===== config.mk =====
export PLATFORM = asap7
export DESIGN_NAME = fpaddsub_arbiter
export DESIGN_NICKNAME = d
export VERILOG_FILES = /design/src/rtl/fpaddsub_arbiter.sv
export SDC_FILE = /design/constraint.sdc
export NUM_CORES = 1
export LEC_CHECK = 0
export BUFFER_PORTS_ARGS = -buffer_cell BUFx3_ASAP7_75t_R
export CAP_MARGIN = 25
export CORE_MARGIN = 1
export CORE_UTILIZATION = 40
export CORNER = WC
export DETAILED_ROUTE_END_ITERATION = 6
export PLACE_DENSITY = 0.66
export SLEW_MARGIN = 0
export SYNTH_ARGS = -nofsm -noshare
export SYNTH_HDL_FRONTEND = slang
export SYNTH_SLANG_ARGS = --single-unit

===== constraint.sdc =====
# times in ps, capacitances in fF
create_clock -name clk -period 1190 [get_ports clk]
set_input_delay 238 -clock clk [delete_from_list [all_inputs] [get_ports clk]]
set_output_delay 238 -clock clk [all_outputs]
set_load 2 [all_outputs]

===== src/rtl/fpaddsub_arbiter.sv =====
// Two-port arbiter sequencing one shared combinational FP add/sub datapath.
// Define FPARB_FIXED_PRIO_EN for fixed priority (req0 wins); default is round-robin.
module fpaddsub_arbiter #(
    parameter int EXEC_CYCLES = 2
) (
    input  logic        clk,
    input  logic        rst,
    input  logic        req0_valid,
    output logic        req0_ready,
    input  logic [34:0] req0_data,
    input  logic        req1_valid,
    output logic        req1_ready,
    input  logic [34:0] req1_data,
    output logic        resp0_valid,
    input  logic        resp0_ready,
    output logic        resp1_valid,
    input  logic        resp1_ready,
    output logic [17:0] resp_data,
    output logic        dp_op,
    output logic        dp_sgn1,
    output logic [4:0]  dp_exp1,
    output logic [10:0] dp_man1,
    output logic        dp_sgn2,
    output logic [4:0]  dp_exp2,
    output logic [10:0] dp_man2,
    input  logic        dp_sgnout,
    input  logic [5:0]  dp_outexp,
    input  logic [10:0] dp_out,
    output logic        busy,
    output logic        grant_id
);

    typedef enum logic [1:0] {IDLE, EXEC, RESP} state_t;

    localparam logic [3:0] CNT_LOAD = 4'(EXEC_CYCLES - 1);

    state_t      state, state_nxt;
    logic [3:0]  cnt, cnt_nxt;
    logic        last_grant;
    logic        winner;
    logic        accept;
    logic        capture;
    logic [34:0] win_data;

    // winner: 0 selects req0, 1 selects req1
    always_comb begin
`ifdef FPARB_FIXED_PRIO_EN
        winner = ~req0_valid;
`else
        winner = (req0_valid && req1_valid) ? ~last_grant : ~req0_valid;
`endif
    end

    assign win_data = winner ? req1_data : req0_data;

    always_comb begin
        state_nxt   = state;
        cnt_nxt     = cnt;
        accept      = 1'b0;
        capture     = 1'b0;
        req0_ready  = 1'b0;
        req1_ready  = 1'b0;
        resp0_valid = 1'b0;
        resp1_valid = 1'b0;
        case (state)
            IDLE: begin
                if (!rst && (req0_valid || req1_valid)) begin
                    accept     = 1'b1;
                    req0_ready = ~winner;
                    req1_ready = winner;
                    cnt_nxt    = CNT_LOAD;
                    state_nxt  = EXEC;
                end
            end
            EXEC: begin
                if (cnt == 4'd0) begin
                    capture   = 1'b1;
                    state_nxt = RESP;
                end else begin
                    cnt_nxt = cnt - 4'd1;
                end
            end
            RESP: begin
                resp0_valid = ~grant_id;
                resp1_valid = grant_id;
                if (grant_id ? resp1_ready : resp0_ready) begin
                    state_nxt = IDLE;
                end
            end
            default: state_nxt = IDLE;
        endcase
    end

    assign busy = (state != IDLE);

    always_ff @(posedge clk) begin
        if (rst) begin
            state <= IDLE;
            cnt   <= 4'd0;
        end else begin
            state <= state_nxt;
            cnt   <= cnt_nxt;
        end
    end

    // Operands stay registered from acceptance until the next acceptance.
    always_ff @(posedge clk) begin
        if (rst) begin
            dp_op      <= 1'b0;
            dp_sgn1    <= 1'b0;
            dp_exp1    <= 5'd0;
            dp_man1    <= 11'd0;
            dp_sgn2    <= 1'b0;
            dp_exp2    <= 5'd0;
            dp_man2    <= 11'd0;
            grant_id   <= 1'b0;
            last_grant <= 1'b1;
            resp_data  <= 18'd0;
        end else begin
            if (accept) begin
                {dp_op, dp_sgn1, dp_exp1, dp_man1, dp_sgn2, dp_exp2, dp_man2} <= win_data;
                grant_id <= winner;
`ifndef FPARB_FIXED_PRIO_EN
                last_grant <= winner;
`endif
            end
            if (capture) begin
                resp_data <= {dp_sgnout, dp_outexp, dp_out};
            end
        end
    end

endmodule


======== Word-level counts from Yosys, hierarchy flattened ========
Index checks and enable logic that the tools add are counted.
W data, S select, Z words.
operators by class
  add/sub/neg operators ................... 1
  equal/unequal tests ..................... 6
  mux-type cells .......................... 20
  bitwise gates (word level) .............. 4
  reductions and logical operators ........ 10
operators by type and width
  operator               number
  $mux W35               1
  $mux W1                12
  $mux W4                2
  $ne A2 B2 Y1 const B   4
  $pmux W4 S2            1
  $mux W2                3
  $pmux W2 S3            1
  $reduce_and A3 Y1      2
  $logic_not A4 Y1       1
  $not A1 Y1             4
  $reduce_bool A2 Y1     2
  $sub A4 B1 Y4 const B  1
  $eq A2 B1 Y1 const B   1
  $eq A2 B2 Y1 const B   1
  $logic_and A1 B1 Y1    2
  $logic_not A2 Y1       1
  $logic_not A1 Y1       1
  $logic_or A1 B1 Y1     1
storage, ports and cells
  flip-flop bits (word level) ............. 61
  bits of input ports ..................... 94
  output and inout bits ................... 59
  logic and storage cells ................. 53

======== Depth between registers and ports, before layout ========
Gate-level depths: netlist of run 1.
  word-level depth ........................ 5
  mapped depth ............................ 7
  mapped depth without buffers ............ 4

======== Least setup slack after synthesis of run 1 ========
No wires, ideal clock.
  path kind ............................... input-to-output
  start point ............................. in rst
  end point ............................... out req0_ready
  data arrival time ....................... 417.9 ps
  required time ........................... 952.0 ps
  setup slack ............................. 534.1 ps
  stages .................................. 5
  path buffers ............................ 2
  cells stage by stage .................... BUFx2 -> NOR3x1 -> BUFx2 -> NAND2x1 -> INVx1
on the way
  cells in the longest elaborated chain, start to end .. 4
ends and longest elaborated chain
  what                 RTL line  text
  from (decl)          7         input logic rst,
  $logic_not A1 Y1     67        if (!rst && (req0_valid || req1_valid)) begin
  $logic_and A1 B1 Y1  67
  $mux W1              67
  $mux W1              65        case (state)
  to (decl)            9         output logic req0_ready,
Every way passes these cells.

======== Final worst setup path of run 1 ========
  start point ............................. in req0_valid
  end point ............................... out req1_ready
on the way
  cells in the longest elaborated chain, start to end .. 4
  elaborated cells between the ends (all ways) .. 7
  classes of those cells .................. 3 x mux; 1 x bitwise; 3 x reduce/logical
ends and longest elaborated chain
  what                                               RTL line  text
  from (decl)                                        8         input logic req0_valid,
  $logic_and A1 B1 Y1, or another cell as far along  50        winner = (req0_valid && req1_valid) ? ~last_grant : ~req0_valid;
  $mux W1 or $logic_and A1 B1 Y1 (tied branches)     50, 67
  $mux W1 *                                          67
  $mux W1 *                                          65
  to (decl)                                          12        output logic req1_ready,
Mark *: on every way between the ends. The rest lies on a longest branch, timed or not.

==> results of run 1 <==
==> path summary, 6_finish.rpt <==
kind	from	end	slack, ps	cells past startpoint
setup / recovery	req0_valid	req1_ready	485	5
hold / removal	cnt[3]$_SDFFE_PP0P_	cnt[3]$_SDFFE_PP0P_	102	2
setup reg to reg	state[1]$_SDFFE_PP0P_	dp_man2[5]$_SDFFE_PP0P_	681	5
hold reg to reg	cnt[3]$_SDFFE_PP0P_	cnt[3]$_SDFFE_PP0P_	102	2
==> cell usage after synthesis <==
cell,instances
OR2x2,10
INVx1,61
AOI21x1,2
BUFx2,29
OR3x1,4
DFFHQNx1,61
OA21x2,71
AND4x2,1
NOR2x1,1
AO221x1,1
BUFx3,3
NAND2x1,7
AND2x2,38
OA211x2,20
NOR3x1,2
AO21x1,37
OR5x1,1
AND5x1,2
BUFx6f,12
AND4x1,1
NAND2x2,1
AND3x1,5
OR4x1,1
OR2x4,8
BUFx12f,1
INVx4,1
==> area by class of cell <==
cell class	instances	area, µm²
sequential	61	17.8
tap	78	2.27
clock buffer	15	1.62
multi-input combinational	213	21.0
fill	628	53.0
inverter	62	2.77
timing repair buffer	156	13.6
==> layer usage <==
metal	share of wire, %	up-vias	global-route usage [%]
M3	41	278	13.3
M7	0	-	0
M1	-	1461	-
M2	40	1799	17.2
M5	6.2	0	3.63
M6	0	0	0
M4	13	88	4.79
==> cell families after synthesis <==
family          count (synthesis)
flops                          61
buf+inv                       107
compound gates                131
simple gates                   82
==> sequential cells by signal, summed over array words and instances, names as in the netlist, 2 cells and up <==
| name | cells |
|---|---|
| cnt | 4 |
| dp_exp1 | 5 |
| dp_exp2 | 5 |
| dp_man1 | 11 |
| dp_man2 | 11 |
| resp_data | 18 |
| state | 2 |
==> stage by stage <==
step           worst slack (ps)  power [mW]  util, %  area [µm²]
6_report                    485       0.134     52.7        59.0
4_1_cts                     481       0.135     52.7        59.0
3_3_place_gp                481       0.102     51.2        57.4
2_1_floorplan               534      0.0912        -        45.9
5_1_grt                     472       0.139     52.7        59.0
3_5_place_dp                481       0.102     51.2        57.4
==> placed cells by master (no fill, tap or decap) <==
master	netlist	layout
BUFx4f	0	3
NOR2x1	1	1
BUFx4	0	9
AOI21x1	2	2
OA21x2	71	71
AND3x1	5	5
AND2x2	38	38
AO221x1	1	1
OA211x2	20	20
INVx2	0	1
INVx4	1	1
NAND2x2	1	1
OR2x4	8	8
AND5x1	2	2
BUFx2	29	6
NOR3x1	2	2
NAND2x1	7	7
OR5x1	1	1
AND4x1	1	1
AO21x1	37	36
DFFHQNx1	61	61
OR3x1	4	4
OR2x2	10	10
AO21x2	0	1
OR4x1	1	1
INVx1	61	60
BUFx3	3	152
BUFx10	0	1
AND4x2	1	1
==> power groups by stage <==
stage	clock, mW	combinational, mW	sequential [mW]
global placement	0	0.0423	0.0597
finish	0.0338	0.0422	0.0579
CTS	0.0346	0.0426	0.0579
global route	0.0364	0.0443	0.0582
floorplan	0	0.0319	0.0593
detailed placement	0	0.0424	0.0597
==> critical path, cell delays in order <==
cell and delay (ps):
BUFx3 21, INVx1 17, AO21x2 97, AND2x2 62, BUFx3 31
==> impl_metrics.json, run 1 <==
{
  "die_y_um": 12.7,
  "cp_max_fo": 36,
  "path_clk_slew_ps": 29,
  "hold_ws_ps": 102,
  "overflow": 0,
  "cts_tree": "done",
  "synthAdderAreaFrac_pct": 0,
  "wl_m3_um": 421,
  "port_buffers": 152,
  "diodes": 0,
  "grtUsageTotal_pct": 7.81,
  "yosysTopAreaCellShare_pct": 38.8,
  "ys_seq_elements": 61,
  "placementRows": 39,
  "power_frac_seq_pct": 43.3,
  "via_count": 3626,
  "numCtsBuffers": 9,
  "holdBufCountCts": 0,
  "netlist_area_um2": 45.9,
  "drive_above_1_share_pct": 63.7,
  "postSynthAreaPerCell_um2": 0.120,
  "ys_seq_area_share_pct": 38.8,
  "finalWirelength_um": 1040,
  "m4WireLength_um": 133,
  "initial_core_util_pct": 41.0,
  "clock_sinks": 61,
  "postSynthCellCount": 381,
  "area_growth_pct": 28.6,
  "ys_warn_count": 1,
  "dp_cells": 570,
  "coreArea_um2": 112,
  "required_ps": 952,
  "startpoint_type": "primary input",
  "swShare_pct": 26.1,
  "max_slew_margin_pct": 27.8,
  "die_w_um": 12.7,
  "stdcell_count": 585,
  "path_class": "primary input to output pin",
  "fin_tns_setup_ps": 0,
  "cp_data_arrival_time_ps": 467,
  "synth-xor-area-share_pct": 0,
  "m2_length_um": 419,
  "wire_per_inst_um": 1.77,
  "rsz0062_at_grt": "no",
  "io_pins": 153,
  "netSwitchingPower_mw": 0.0349,
  "drt_iter0_markers": 44,
  "synth_comb_area_leader": "compound AO/OA/AOI/OAI gates",
  "grt_pass1_vias": 3553,
  "leakage_nw": 841,
  "drc": 0,
  "syn-num-nets": 475,
  "end_kind": "output pin",
  "clock_power_share_pct": 25.2,
  "power_density_nw_per_um2": 2270,
  "avgViaCountPerCell": 6.20,
  "cts_setup_buffers": 0,
  "p_int_mw": 0.0982,
  "clock_path_buffers": 2,
  "fmax_mhz": 1420,
  "cts-root-buf": "BUFx4",
  "synth-simple-area-share_pct": 16.9,
  "status": "complete, no violations",
  "layout_worst_path_cycle_share_pct": 59.2,
  "clock_latency_ps": 87,
  "synth_compound_area_share_pct": 28.8,
  "place_hpwl_um": 781,
  "finClkSkew_ps": 5.01,
  "place_congestion": 0.533,
  "grt_max_degree": 37,
  "drv_slew": 0,
  "hold_path_class": "flip-flop to flip-flop",
  "htree_levels": 3,
  "nets": 597,
  "ant_nets": 0,
  "max-vdd-ir-drop_v": 0.000980,
  "p_comb_share_pct": 31.5,
  "tightest_slew_ps": 231,
  "die-area_um2": 162,
  "fin_crit_ps": 705,
  "synth_top_area_cell": "DFFHQNx1",
  "post_synth_num_cell_types": 26,
  "synth.area.top_cells": "DFFHQNx1 (39%), OA21x2 (16%), AND2x2 (7.2%)",
  "cts-resized-gates": 0,
  "finalHoldViolCount": 0,
  "setup_viol": 0,
  "drt_pass1_iterations": 4,
  "grt_pass1_wl_um": 1630,
  "drv_cap": 0
}
Power figures use the tool's default switching activity.
==> inputs of run 2 (changes only) <==
--- a/config.mk
+++ b/config.mk
@@ -5,13 +5,14 @@
 export SDC_FILE = /design/constraint.sdc
 export NUM_CORES = 1
 export LEC_CHECK = 0
+export ABC_AREA = 1
 export BUFFER_PORTS_ARGS = -buffer_cell BUFx3_ASAP7_75t_R
 export CAP_MARGIN = 25
 export CORE_MARGIN = 1
 export CORE_UTILIZATION = 40
 export CORNER = WC
 export DETAILED_ROUTE_END_ITERATION = 6
-export PLACE_DENSITY = 0.66
+export PLACE_DENSITY = 0.67
 export SLEW_MARGIN = 0
 export SYNTH_ARGS = -nofsm -noshare
 export SYNTH_HDL_FRONTEND = slang
==> constraint.sdc (replaced) <==
# times in ps, capacitances in fF
create_clock -name clk -period 609 [get_ports clk]
set_input_delay 121.8 -clock clk [delete_from_list [all_inputs] [get_ports clk]]
set_output_delay 121.8 -clock clk [all_outputs]
set_load 2 [all_outputs]
==> impl_metrics.json, run 2 <==
{
  "ant_nets": 0,
  "path_class": "flip-flop to output pin",
  "cts_setup_buffers": 0,
  "port_buffers": 152,
  "placementRows": 42,
  "end_kind": "output pin",
  "m4WireLength_um": 104,
  "drt_pass1_iterations": 4,
  "stdcell_area_um2": 68.8,
  "grtUsageTotal_pct": 7.84,
  "postSynthCellCount": 452,
  "rsz0062_at_grt": "no",
  "htree_levels": 3,
  "ys_seq_area_share_pct": 32.7,
  "ys_warn_count": 1,
  "nets": 684,
  "m2_length_um": 422,
  "numCtsBuffers": 9,
  "netlist_area_um2": 54.3,
  "cts-resized-gates": 0,
  "path_clk_slew_ps": 32,
  "initial_core_util_pct": 41.3,
  "coreArea_um2": 132,
  "fin_tns_setup_ps": 0,
  "reg_top3": "resp_data: 18 flops, dp_man1: 11 flops, dp_man2: 11 flops",
  "max_slew_margin_pct": 13.4,
  "synth_top_area_cell": "DFFHQNx1",
  "via_count": 4129,
  "post-place-ws_ps": 107,
  "dpl_cell_area_um2": 67.0,
  "setup_viol": 0,
  "top_register": "resp_data",
  "wl_m3_um": 513,
  "avgViaCountPerCell": 6.08,
  "cts_tree": "done",
  "cp_max_fo": 12,
  "hold_ws_ps": 61.3,
  "ys.flop_type": "DFFHQNx1",
  "startpoint_type": "flip-flop",
  "power_density_nw_per_um2": 3740,
  "clock_latency_ps": 88,
  "layout_worst_path_cycle_share_pct": 89.9,
  "fin_crit_ps": 548,
  "grt_pass1_wl_um": 1850,
  "required_ps": 487,
  "leakage_nw": 876,
  "hold_path_class": "primary input to flip-flop",
  "clock_sinks": 61,
  "holdBufCountCts": 0,
  "drive_above_1_share_pct": 33.6,
  "ys_seq_elements": 61,
  "place_congestion": 0.584,
  "cts-root-buf": "BUFx4",
  "io_pins": 153,
  "fmax_mhz": 1830,
  "die_w_um": 13.7,
  "drv_slew": 0,
  "drv_cap": 0,
  "synthArstFlopShare_pct": 0,
  "die_y_um": 13.7,
  "final_core_util_pct": 52.2,
  "drc": 0,
  "area_growth_pct": 26.6,
  "synth.area.top_cells": "DFFHQNx1 (33%), AOI21x1 (21%), OAI21x1 (12%)",
  "yosysTopAreaCellShare_pct": 32.7,
  "synth_common_cells": "AOI21x1 (96), INVx1 (96), DFFHQNx1 (61)",
  "grt_pass1_vias": 4176,
  "die-area_um2": 186,
  "place_hpwl_um": 901,
  "syn-num-nets": 546,
  "grt_max_degree": 71,
  "finalWirelength_um": 1140,
  "post_synth_num_cell_types": 27,
  "max-vdd-ir-drop_v": 0.00119,
  "largest_register_ffs": 18,
  "clock_path_buffers": 2,
  "finClkSkew_ps": 5.85,
  "tightest_slew_ps": 277,
  "postSynthAreaPerCell_um2": 0.120,
  "cp_data_arrival_time_ps": 426,
  "diodes": 0,
  "status": "complete, no violations",
  "setup_ws_ps": 61.4,
  "overflow": 0,
  "finalHoldViolCount": 0,
  "drt_iter0_markers": 77,
  "wire_per_inst_um": 1.68,
  "final_common_cell": "BUFx3",
  "mostFrequentLayoutCells": "BUFx3 (153), INVx1 (96), AOI21x1 (96)"
}
-- run 2: changes by cell type after synthesis, sizes merged, moves of 5 or more --
cell	previous run	this run
BUF	45	33
AO21	37	2
NAND2	8	47
AND3	5	38
OA211	20	0
INV	62	101
OR2	18	1
AOI21	2	96
OAI21	0	58
NAND3	0	5
OA21	71	1
AND2	38	5
-- run 2: per-layer routing --
layer	vias up	share of wire, %	GRT usage, %
M5	0	8.9	4.20
M3	232	45	14.5
M2	2089	37	16.9
M4	107	9.1	3.04
M1	1701	-	-
M6	0	0	0
M7	-	0	0
-- run 2: path summary, 6_finish.rpt --
check                             from                        end  slack, ps  cells after the start
max              state[0]$_SDFFE_PP0P_                 req1_ready         61                      6
min reg2reg  resp_data[9]$_SDFFE_PP0P_  resp_data[9]$_SDFFE_PP0P_         77                      1
max reg2reg      state[0]$_SDFFE_PP0P_    dp_man2[5]$_SDFFE_PP0P_        151                      6
min                          dp_out[6]  resp_data[6]$_SDFFE_PP0P_         61                      3
-- run 2: stage by stage --
| step | total power [mW] | std cells |
|---|---|---|
| final | 0.257 | 679 |
| after floorplan | 0.166 | 452 |
| after detailed placement | 0.188 | 663 |
| after CTS | 0.259 | 679 |
| after global routing | 0.267 | 679 |
| after global placement | 0.187 | 663 |
-- run 2: kinds of logic after synthesis --
family          Yosys count  share of synthesized area (%)
compound gates          157                           33.6
buf+inv                 134                           15.5
simple gates            100                           18.2
flops                    61                           32.7
-- run 2: report_power, final --
| group | switching, mW | total, mW | internal, mW |
|---|---|---|---|
| Sequential | 0.00370 | 0.108 | 0.104 |
| Combinational | 0.0413 | 0.0757 | 0.0338 |
| Clock | 0.0332 | 0.0736 | 0.0403 |
| Total | 0.0782 | 0.257 | 0.178 |
-- run 2: area by class of cell --
type	count	area, µm²
clock inverter	2	0.146
multi-input combinational	257	28.1
timing repair buffer	160	14.0
inverter	101	4.55
tap	84	2.45
fill	741	62.9
clock buffer	14	1.68
sequential	61	17.8
-- run 2: critical path: stages, from the launching register on --
cell and delay, ps:
DFFHQNx1 121, AND2x4 54, INVx4 15, NOR2x2 61
NAND2x2 37, INVx2 18, BUFx3 29
==> inputs of run 3 (changes only) <==
--- a/config.mk
+++ b/config.mk
@@ -11,6 +11,7 @@
 export CORE_MARGIN = 1
 export CORE_UTILIZATION = 40
 export CORNER = WC
+export CTS_BUF_LIST = BUFx8_ASAP7_75t_R
 export DETAILED_ROUTE_END_ITERATION = 6
 export PLACE_DENSITY = 0.67
 export SLEW_MARGIN = 0
==> impl_metrics.json, run 3 (synthesis results as in run 2) <==
{
  "reg2reg_to": "dp_man2[5]$_SDFFE_PP0P_",
  "via_count": 4156,
  "worstHoldStart": "resp_data[9]$_SDFFE_PP0P_",
  "ff2ff_setup_slack_ps": 153,
  "tightest_slew_ps": 279,
  "setup_viol": 0,
  "m4WireLength_um": 108,
  "cp_max_fo": 12,
  "critPathMaxStageDelay_ps": 118,
  "holdBufCountCts": 0,
  "required_ps": 487,
  "cts_setup_buffers": 0,
  "area_growth_pct": 26.9,
  "clock_sinks": 61,
  "dpl_cell_area_um2": 67.0,
  "r2r_cells": 6,
  "layout_worst_path_cycle_share_pct": 87.1,
  "finalWirelength_um": 1140,
  "diodes": 0,
  "drt_pass1_iterations": 3,
  "die_w_um": 13.7,
  "p_total_mw": 0.260,
  "end_kind": "output pin",
  "io_pins": 153,
  "reg_top3": "resp_data: 18 flops, dp_man1: 11 flops, dp_man2: 11 flops",
  "numCtsBuffers": 9,
  "wl_m3_um": 509,
  "cts_tree": "done",
  "initial_core_util_pct": 41.3,
  "fin_tns_setup_ps": 0,
  "hold_depth": 1,
  "r2r_start": "state[0]$_SDFFE_PP0P_",
  "avgViaCountPerCell": 6.12,
  "final_core_util_pct": 52.4,
  "stdcell_area_um2": 68.9,
  "cp.buffers_inverters": 3,
  "coreArea_um2": 132,
  "grtUsageTotal_pct": 7.85,
  "critPathSlowestCell": "DFFHQNx1",
  "wire_per_inst_um": 1.68,
  "fmax_mhz": 1880,
  "drc": 0,
  "port_buffers": 152,
  "mostFrequentLayoutCells": "BUFx3 (153), INVx1 (98), AOI21x1 (96)",
  "clock_path_buffers": 2,
  "status": "complete, no violations",
  "die_y_um": 13.7,
  "finalHoldViolCount": 0,
  "leakage_nw": 879,
  "overflow": 0,
  "n_fill_cell": 745,
  "m2_length_um": 424,
  "path_class": "flip-flop to output pin",
  "htree_levels": 3,
  "cp_cell_sequence": "AND2x4 -> INVx4 -> NOR2x2 -> NAND2x2 -> INVx2 -> BUFx3",
  "drive_above_1_share_pct": 33.3,
  "place_hpwl_um": 901,
  "die-area_um2": 186,
  "grt_pass1_vias": 4184,
  "grt_max_degree": 71,
  "maxUsedRoutingLayer": "M5",
  "max-vdd-ir-drop_v": 0.00126,
  "critPathTopFamily": "simple AND/OR/NAND/NOR gates",
  "drv_cap": 0,
  "finClkSkew_ps": 4.40,
  "grt_pass1_wl_um": 1850,
  "cp_data_arrival_time_ps": 409,
  "rsz0062_at_grt": "no",
  "cts-resized-gates": 0,
  "placementRows": 42,
  "whs_endpoint": "resp_data[9]$_SDFFE_PP0P_",
  "startpoint_type": "flip-flop",
  "cts-root-buf": "BUFx8",
  "drv_slew": 0,
  "clock_latency_ps": 74,
  "ant_nets": 0,
  "drt_iter0_markers": 78,
  "power_density_nw_per_um2": 3770,
  "path_clk_slew_ps": 20,
  "largest_register_ffs": 18,
  "fin_crit_ps": 531,
  "nets": 684,
  "place_congestion": 0.584,
  "max_slew_margin_pct": 12.8,
  "final_common_cell": "BUFx3",
  "top_register": "resp_data",
  "hold_path_class": "flip-flop to flip-flop"
}
## run 3: metrics by stage
| stage | hold slack, ps | std cells | worst slack, ps |
|---|---|---|---|
| 4_1_cts | 77.3 | 679 | 76.9 |
| 3_5_place_dp | 78.3 | 663 | 107 |
| 6_report | 77.6 | 679 | 78.5 |
| 5_1_grt | 74.8 | 679 | 63.0 |
| 3_3_place_gp | 77.5 | 663 | 113 |
| 2_1_floorplan | 75.6 | 452 | 175 |
## run 3: final cells by class
class | instances | area (µm²) | share of cell area (%)
tap | 84 | 2.45 | 3.55
multi-input combinational | 257 | 28.1 | 40.8
clock buffer | 9 | 1.57 | 2.28
timing repair buffer | 160 | 14.0 | 20.3
clock inverter | 7 | 0.408 | 0.592
inverter | 101 | 4.55 | 6.60
sequential | 61 | 17.8 | 25.8
## run 3: layer usage
layer	track usage, %	vias up
M6	0	0
M4	3.11	109
M1	-	1701
M5	4.27	0
M3	14.5	251
M7	0	-
M2	16.8	2095
## run 3: worst max-delay path by stage
stage,slack (ps),startpoint,endpoint,depth (start not counted)
floorplan,175,rst,req1_ready,7
global placement,113,req0_valid,dp_man2[7]$_SDFFE_PP0P_,6
detailed placement,107,req0_valid,dp_man2[5]$_SDFFE_PP0P_,6
CTS,77,state[0]$_SDFFE_PP0P_,req1_ready,6
global route,63,state[0]$_SDFFE_PP0P_,req1_ready,6
finish,78,state[0]$_SDFFE_PP0P_,req1_ready,6
## run 3: power by group
group | internal [mW] | switching [mW]
Sequential | 0.104 | 0.00370
Combinational | 0.0338 | 0.0413
Clock | 0.0416 | 0.0346
Total | 0.180 | 0.0796
